**src/rtl/pc_fetch_ctrl.sv**
```systemverilog
// ---------------------------------------------------------------------------
// pc_fetch_ctrl
//
// Fetch sequencer for the 32-bit program counter. It walks the instruction
// memory request/grant/response handshake one instruction at a time, hands
// each fetched instruction to the IF/ID boundary, and steers the PC register
// through pc_hold/pc_sel/pc_next. Redirects from trap, branch and jump
// sources are parked in a single pending slot and applied at the next safe
// point in the fetch sequence.
//
// Ports:
//   clk, rst        clock, asynchronous active-high reset
//   stall_i         decode stall; holds the delivered instruction and the PC
//   trap_valid/target, br_valid/target, jmp_valid/target
//                   redirect pulses and their targets (trap > branch > jump)
//   pc_in           current PC value
//   pc_hold         1 = PC keeps its value this cycle
//   pc_sel          1 = PC loads pc_next, 0 = PC increments by 4
//   pc_next         redirect address for the PC
//   imem_req/addr   fetch request and address
//   imem_gnt        request accepted
//   imem_rvalid/rdata  response strobe and instruction word
//   if_valid/instr/pc  instruction delivered to decode and its address
//   flush_o         one-cycle pulse on every applied redirect
//   fetch_err       sticky fetch-timeout error
// ---------------------------------------------------------------------------
module pc_fetch_ctrl #(
   parameter logic [31:0] TRAP_VEC = 32'h00000100,
   parameter int          TIMEOUT  = 16
) (
   input  logic        clk,
   input  logic        rst,
   input  logic        stall_i,
   input  logic        trap_valid,
   input  logic [31:0] trap_target,
   input  logic        br_valid,
   input  logic [31:0] br_target,
   input  logic        jmp_valid,
   input  logic [31:0] jmp_target,
   input  logic [31:0] pc_in,
   output logic        pc_hold,
   output logic        pc_sel,
   output logic [31:0] pc_next,
   output logic        imem_req,
   output logic [31:0] imem_addr,
   input  logic        imem_gnt,
   input  logic        imem_rvalid,
   input  logic [31:0] imem_rdata,
   output logic        if_valid,
   output logic [31:0] if_instr,
   output logic [31:0] if_pc,
   output logic        flush_o,
   output logic        fetch_err
);

   typedef enum logic [2:0] {
      S_IDLE,
      S_REQ,
      S_WAIT,
      S_ISSUE,
      S_ERR
   } state_t;

   localparam logic [31:0] NOP_INSTR = 32'h00000013;
   localparam logic [7:0]  TMO_LAST  = 8'(TIMEOUT - 1);
   localparam logic [1:0]  PRIO_TRAP = 2'd3;
   localparam logic [1:0]  PRIO_BR   = 2'd2;
   localparam logic [1:0]  PRIO_JMP  = 2'd1;

   state_t      state;
   logic        pend_valid;
   logic [31:0] pend_target;
   logic [1:0]  pend_prio;
   logic [31:0] fetch_pc;
   logic [7:0]  tmo_cnt;

   logic        new_valid;
   logic [31:0] new_target;
   logic [1:0]  new_prio;
   logic        apply_redir;
   logic        err_trap;

   // Resolve this cycle's redirect pulses into one candidate. A trap wins
   // over a branch, which wins over a jump. Targets are word-aligned by
   // clearing the two low bits.
   always_comb begin
      new_valid  = trap_valid | br_valid | jmp_valid;
      new_target = 32'h0;
      new_prio   = 2'd0;
      if (trap_valid) begin
         new_target = trap_target & ~32'h3;
         new_prio   = PRIO_TRAP;
      end else if (br_valid) begin
         new_target = br_target & ~32'h3;
         new_prio   = PRIO_BR;
      end else if (jmp_valid) begin
         new_target = jmp_target & ~32'h3;
         new_prio   = PRIO_JMP;
      end
   end

   // A parked redirect may only be applied where no fetch is in flight that
   // would still need its slot: in IDLE, in ISSUE (stalled or not), or in
   // WAIT at the moment the response arrives so that response can be
   // thrown away. In ERR only a live trap pulse gets us out.
   always_comb begin
      apply_redir = pend_valid &&
                    ((state == S_IDLE) || (state == S_ISSUE) ||
                     ((state == S_WAIT) && imem_rvalid));
      err_trap    = (state == S_ERR) && trap_valid;
   end

   // PC and memory controls have to follow pc_in and imem_rvalid within the
   // same cycle (the PC register loads on the edge that ends the cycle, and
   // the request address must track the PC it just loaded), so they are
   // decoded from the registered state rather than being registers
   // themselves. The PC is written only on a redirect or on a non-stalled
   // ISSUE; every other cycle it is held.
   always_comb begin
      pc_hold   = 1'b1;
      pc_sel    = 1'b0;
      pc_next   = 32'h0;
      flush_o   = 1'b0;
      imem_req  = 1'b0;
      imem_addr = 32'h0;
      if (apply_redir) begin
         pc_hold = 1'b0;
         pc_sel  = 1'b1;
         pc_next = pend_target;
         flush_o = 1'b1;
      end else if (err_trap) begin
         pc_hold = 1'b0;
         pc_sel  = 1'b1;
         pc_next = TRAP_VEC;
         flush_o = 1'b1;
      end else if ((state == S_ISSUE) && !stall_i) begin
         pc_hold = 1'b0;
      end
      if (state == S_REQ) begin
         imem_req  = 1'b1;
         imem_addr = pc_in;
      end
   end

   // Main fetch sequencer. Besides the state it owns the pending redirect
   // slot, the captured fetch address, the timeout counter and everything
   // delivered to decode. The pending slot is refilled in the same cycle it
   // is applied so a pulse landing on that cycle is not lost, and it is
   // emptied while in ERR because only a trap pulse is honoured there.
   // Timeout counts WAIT cycles since the grant; TIMEOUT such cycles
   // without a response move the sequencer to ERR.
   always_ff @(posedge clk or posedge rst) begin
      if (rst) begin
         state       <= S_IDLE;
         pend_valid  <= 1'b0;
         pend_target <= 32'h0;
         pend_prio   <= 2'd0;
         fetch_pc    <= 32'h0;
         tmo_cnt     <= 8'd0;
         if_valid    <= 1'b0;
         if_instr    <= NOP_INSTR;
         if_pc       <= 32'h0;
         fetch_err   <= 1'b0;
      end else begin
         if (state == S_ERR) begin
            pend_valid <= 1'b0;
         end else if (apply_redir) begin
            pend_valid  <= new_valid;
            pend_target <= new_target;
            pend_prio   <= new_prio;
         end else if (new_valid && (!pend_valid || (new_prio >= pend_prio))) begin
            pend_valid  <= 1'b1;
            pend_target <= new_target;
            pend_prio   <= new_prio;
         end

         case (state)
            S_IDLE: begin
               state <= S_REQ;
            end
            S_REQ: begin
               if (imem_gnt) begin
                  state    <= S_WAIT;
                  fetch_pc <= pc_in;
                  tmo_cnt  <= 8'd0;
               end
            end
            S_WAIT: begin
               if (imem_rvalid) begin
                  if (apply_redir) begin
                     state <= S_REQ;
                  end else begin
                     if_instr <= imem_rdata;
                     if_pc    <= fetch_pc;
                     if_valid <= 1'b1;
                     state    <= S_ISSUE;
                  end
               end else if (tmo_cnt == TMO_LAST) begin
                  state     <= S_ERR;
                  fetch_err <= 1'b1;
               end else begin
                  tmo_cnt <= tmo_cnt + 8'd1;
               end
            end
            S_ISSUE: begin
               if (apply_redir || !stall_i) begin
                  if_valid <= 1'b0;
                  state    <= S_REQ;
               end
            end
            S_ERR: begin
               if (trap_valid) begin
                  state <= S_REQ;
               end
            end
            default: begin
               state <= S_IDLE;
            end
         endcase
      end
   end

endmodule

```
**config.mk**
```make
export PLATFORM = asap7
export DESIGN_NAME = pc_fetch_ctrl
export DESIGN_NICKNAME = d
export VERILOG_FILES = /design/src/rtl/pc_fetch_ctrl.sv
export SDC_FILE = /design/constraint.sdc
export NUM_CORES = 1
export LEC_CHECK = 0
export BUFFER_PORTS_ARGS = -buffer_cell BUFx2_ASAP7_75t_R
export CORE_MARGIN = 1.2
export CORE_UTILIZATION = 50
export CORNER = TC
export CTS_BUF_LIST = BUFx8_ASAP7_75t_R
export CTS_CLUSTER_SIZE = 30
export DETAILED_ROUTE_END_ITERATION = 8
export PLACE_DENSITY = 0.8
export REMOVE_ABC_BUFFERS = 1
export SETUP_SLACK_MARGIN = 40.0
export SLEW_MARGIN = 10
export SYNTH_ARGS = -nofsm -noshare
export SYNTH_HDL_FRONTEND = slang
export SYNTH_SLANG_ARGS = --single-unit
```
**constraint.sdc**
```tcl
# times in ps, capacitances in fF
create_clock -name clk -period 1425 [get_ports clk]
set_input_delay 71.25 -clock clk [delete_from_list [all_inputs] [get_ports clk]]
set_output_delay 71.25 -clock clk [all_outputs]
set_load 1 [all_outputs]
```
# == Word level (Yosys, flattened, before mapping) ==
# Index checks and enable logic that the tools add are counted.
# classes
add_sub_neg,1
n_mul,0
div,0
n_lt_le_gt_ge,1
n_eq_ne,13
n_shift,0
muxes,37
bitwise_logic,5
reduce_logical,23
# ops
operator,count
32-bit two-way mux,7
8-bit two-way mux,3
8-bit case mux with 2 select lines,1
3-bit two-way mux,5
3-bit case mux with 5 select lines,1
1-bit two-way mux,13
2-bit inequality test (second input constant),6
4-bit AND reduction,3
2-bit two-way mux,5
9-bit two-way mux,1
8-bit by 1-bit adder with 8-bit output (second input constant),1
8-bit by 4-bit == test with 1-bit output (second input constant),1
3-bit by 2-bit == test with 1-bit output (second input constant),2
3-bit AND reduction,2
2-bit nonzero test,3
1-bit logical AND,5
1-bit logical OR,4
2-bit AND reduction,2
3-bit by 1-bit == test with 1-bit output (second input constant),1
3-bit == test (second input constant),1
3-bit logical NOT,1
3-bit by 2-bit inequality test with 1-bit output (second input constant),1
1-bit inverter,3
3-bit nonzero test,1
other kinds (5),7
# totals
ff_bits,144
latchBits,0
ram_bits,0
rom_bits,0
input_bits,168
out_inout_bits,134
word_cells,90
memories,0

# == Longest topological paths before layout ==
# depth
depth_word,9
mapped_depth,9
ltp_nobuf,5

# == Worst setup path before layout ==
# OpenSTA, ideal clock, no wires.
# synth_timing
path_type,register to output
start,register state[1]
end,output port pc_sel
arrival_time_ps,221.6
required_time_ps,1353.8
setup_slack_ps,1132.1
path_stages_with_launch,7
n_path_buf,3
path_cell_list,DFFASRHQNx1 BUFx6f INVx2 OR3x1 BUFx2 OAI21x1 BUFx2
# synth_via
elab_chain_cells,5
word_cells_on_any_way,11
classes_between,3 x eq/ne; 2 x mux; 6 x reduce/logical
# synth_rtl
element,line_no,source
start: declaration,70,state_t state;
start signal: assignment,154,state <= S_IDLE;
start signal: assignment,179,state <= S_REQ;
start signal: assignment,183,state <= S_WAIT;
"3-bit by 2-bit == test with 1-bit output, or another cell as far along",108,((state == S_IDLE) || (state == S_ISSUE) ||
1-bit logical OR / 1-bit logical AND (equally long branches),"108, 109",
1-bit logical OR,108,
1-bit logical AND,107,apply_redir = pend_valid &&
1-bit two-way mux (*),-,
end: declaration,42,"output logic pc_sel,"
# Every way passes the cells marked *; elsewhere a longest branch is shown, timed or not.

# == Worst setup path after layout ==
# layout_timing
start,register state[0]
end,register pend_target[14]
# layout_via
elab_chain_cells,6
word_cells_on_any_way,12
classes_between,3 x eq/ne; 1 x mux; 1 x bitwise; 7 x reduce/logical
# layout_rtl
element,line_no,source
"3-bit by 2-bit == test with 1-bit output, or another cell as far along",108,
1-bit logical OR / 1-bit logical AND (equally long branches),"108, 109",
1-bit logical OR,108,
1-bit logical AND,107,
2-bit nonzero test (no source line),-,
2-bit AND reduction (no source line),-,
end signal: assignment,169,pend_target <= new_target;
end signal: assignment,173,pend_target <= new_target;
end: declaration,72,logic [31:0] pend_target;
# Several ways; a longest one is shown, not always the timed one.
# A chain may end at the register's enable or synchronous reset.

==> reports/results.md <==
| Parameter | Value | Unit |
|:---|:---|:---|
| Count of nets after finishing | 1,308 | - |
| Total number of H-tree levels | 4 | - |
| Largest cells by area after synthesis | DFFASRHQNx1 (50%), OA21x2 (9.5%), NAND2x1 (5.4%) | - |
| Aggregate global-route resource usage | 0.102 | - |
| Residual DRC | 0 | - |
| Sum of routed wire length over all layers | 2.52 | mm |
| Number of global-route vias before repair | 7,622 | - |
| Capture point of the worst reg-to-reg path | pend_target[14] | - |
| Worst R2R Start | state[0] | - |
| Worst hold path type | in -> reg | - |
| Outcome | finished clean | - |
| Cell count after synthesis | 742 | - |
| CP Max Fanout | 33 | - |
| Period Utilization, post-route | 0.378 | - |
| Yosys top cell by area | DFFASRHQNx1 | - |
| Cts bufs inserted | 17 | - |
| Number of setup violations in the final report | 0 | - |
| Fraction of post-synthesis cell area in the top cell type by area | 0.497 | - |
| Number of stages on the worst hold path | 2 | - |
| Setup TNS | 0 | ps |
| Total number of vias | 8,493 | - |
| Aggregate global routing overflow | 0 | - |
| Worst-Margin Slew | 260 | ps |
| Die H | 17.1 | um |
| Final HPWL DP | 1.86 | mm |
| CTS sink cnt | 142 | - |
| Iter 0 DRT Violations | 217 | - |
| Total standard cell area after synthesis | 108 | um^2 |
| Clock period minus worst slack | 539 | ps |
| Wire length of the first global-routing pass | 3.94 | mm |
| P_leak | 96.8 | nW |
| Slew HR | 0.187 | - |
| Number of diodes added for antenna fixing | 0 | - |
| Worst-case reg-to-reg path depth | 5 | - |
| Launch point of the worst hold path | pc_in[31] | - |
| Total of max-cap violations | 0 | - |
| Die Outline Area | 293 | um^2 |
| Vias per cell | 6.75 | - |
| Clk pin slew, worst setup/hold paths | 18 | ps |
| Predominant post-synthesis flop cell | DFFASRHQNx1 | - |
| Area growth from synthesis to layout | 28.7 | % |
| CP Capture Type | flip-flop | - |
| RSZ-0062 raised after global routing | no | - |
| Number of instances resized during post-cts repair | 0 | - |
| Worst setup path category | reg -> reg | - |
| Std-Cell Rows | 53 | - |
| Final GP Congestion | 0.574 | - |
| Number of detailed-routing iterations run before antenna repair | 4 | - |
| Critical Path AT | 582 | ps |
| Number of warning messages in the yosys log | 1 | - |
| Number of post-CTS setup repair buffers | 0 | - |
| Flop2flop setup slack | 886 | ps |
| Post-Place Worst Slack | 895 | ps |
| Netlist cell types | 33 | - |
| Number of filler cells placed in the layout | 1,140 | - |
| Yosys reg bits | 142 | - |
| Asr flop ratio synth | 1.00 | - |
| Pin count of the biggest net entering global routing | 80 | - |
| Die width | 17.1 | um |
| CTS root buf | BUFx8 | - |
| Most numerous cell types in the synthesized netlist | DFFASRHQNx1 (142), INVx1 (113), OA21x2 (101) | - |
| Max frequency | 1860 | MHz |
| Power density over the cells | 4140 | nW/um^2 |
| Average cell area after synthesis | 0.146 | um^2 |
| Number of buffer cells added on primary ports | 293 | - |
| Initial Util | 0.517 | - |
| Worst setup SP type | flip-flop | - |
| Most common cell in the netlist | DFFASRHQNx1 | - |
| Routed Antenna Nets | 0 | - |
| Average wire per standard cell | 2.00 | um |
| Worst-case hold path end point | fetch_pc[31] | - |
| Sequential share of the synthesized area | 0.497 | - |
| Fin. max-slew vios | 0 | - |
| Post-layout worst setup margin | 886 | ps |
| Number of buffers inserted for hold repair after clock tree synthesis | 0 | - |
| Insertion delay to the later sink of the worst-skew pair | 63 | ps |
| Overall power consumption | 578 | uW |
| Layout cell share with drive strength beyond 1 | 0.493 | - |
| Number of top-level pins | 302 | - |
| Number of endpoints with negative hold slack in the final report | 0 | - |
| Setup Skew | 4.27 | ps |
| Max IR drop VDD | 0.00117 | V |
| Maximum number of buffers from clock root to sink | 2 | - |
| Required time of the critical path | 1469 | ps |
| CTS tree | built | - |
| Core area | 209 | um^2 |
-- sequential cells by signal (all words and copies together), names as in the netlist, 2 cells and up --
| name | count |
|---|---|
| if_instr | 32 |
| state | 3 |
| tmo_cnt | 8 |
| pend_prio | 2 |
| if_pc | 32 |
| fetch_pc | 32 |
| pend_target | 30 |
-- per-layer routing --
layer,wire length [um],up-vias,GRT usage,share of wire
M1,-,3129,-,-
M7,0,-,0,0
M6,0,0,0,0
M4,343,170,0.0516,0.14
M3,1140,662,0.186,0.45
M2,874,4532,0.223,0.35
M5,165,0,0.0471,0.065
-- critical path: stages, from the launching register on --
cell and delay (ps):
DFFASRHQNx1 95, INVx4 24, OR3x2 80, AO221x1 135
NAND2x2 121, AO22x2 50
-- logic make-up after synthesis --
kind of cell / Yosys count / synth area share
buf+inv: 175 / 0.0996
flops: 142 / 0.497
other cells: 2 / 0.000808
compound gates: 220 / 0.236
simple gates: 203 / 0.167
-- through the flow --
stage	instance area, um^2	utilization	std cells	hold WS, ps
finish	139	0.666	1259	30.3
global route	139	0.666	1259	26.8
CTS	139	0.666	1259	28.2
detailed placement	134	0.638	1227	56.7
global placement	134	0.638	1227	56.2
floorplan	109	-	824	53.8
-- how the worst max path moves through the flow --
stage,slack (ps),to,start,cells after the start
floorplan,810,if_instr[0],rst,1
global placement,899,pend_target[29],state[0],5
detailed placement,895,pend_target[30],state[0],5
CTS,897,pend_target[14],state[0],5
global route,876,pend_target[9],state[0],5
finish,886,pend_target[14],state[0],5
-- layout make-up --
class / instances / area [um^2] / share of cell area
clock buffers: 17 / 2.97 / 0.0213
clock inverters: 15 / 2.81 / 0.0202
inverters: 115 / 5.13 / 0.0368
multi-input cells: 423 / 43.6 / 0.313
flip-flops and latches: 142 / 53.8 / 0.386
well taps: 106 / 3.09 / 0.0222
tie cells: 144 / 6.30 / 0.0452
repair buffers: 297 / 21.7 / 0.156
-- layout by cell type, fill, tap and decap left out, types with 2 or more instances in the layout --
cell / instances
BUFx3: 4
INVx1: 112
TIEHIx1: 142
OR2x2: 36
AND3x1: 39
INVx3: 2
OA211x2: 32
AO21x1: 15
OR3x1: 7
AND2x2: 38
INVx2: 2
BUFx8: 17
OAI21x1: 5
AO22x2: 28
AND4x1: 5
DFFASRHQNx1: 142
NAND2x1: 67
INVx4: 4
AO22x1: 2
OR4x1: 4
CKINVDCx5p33: 4
INVx6: 3
NOR2x1: 3
AOI21x1: 3
OA21x2: 101
CKINVDCx6p67: 2
AO221x1: 31
BUFx2: 293
TIELOx1: 2
-- report_power, final --
part / total, mW / internal [mW] / switching, mW
Combinational: 0.267 / 0.143 / 0.124
Clock: 0.0994 / 0.0470 / 0.0524
Sequential: 0.212 / 0.186 / 0.0259
Power figures use the tool's default switching activity.
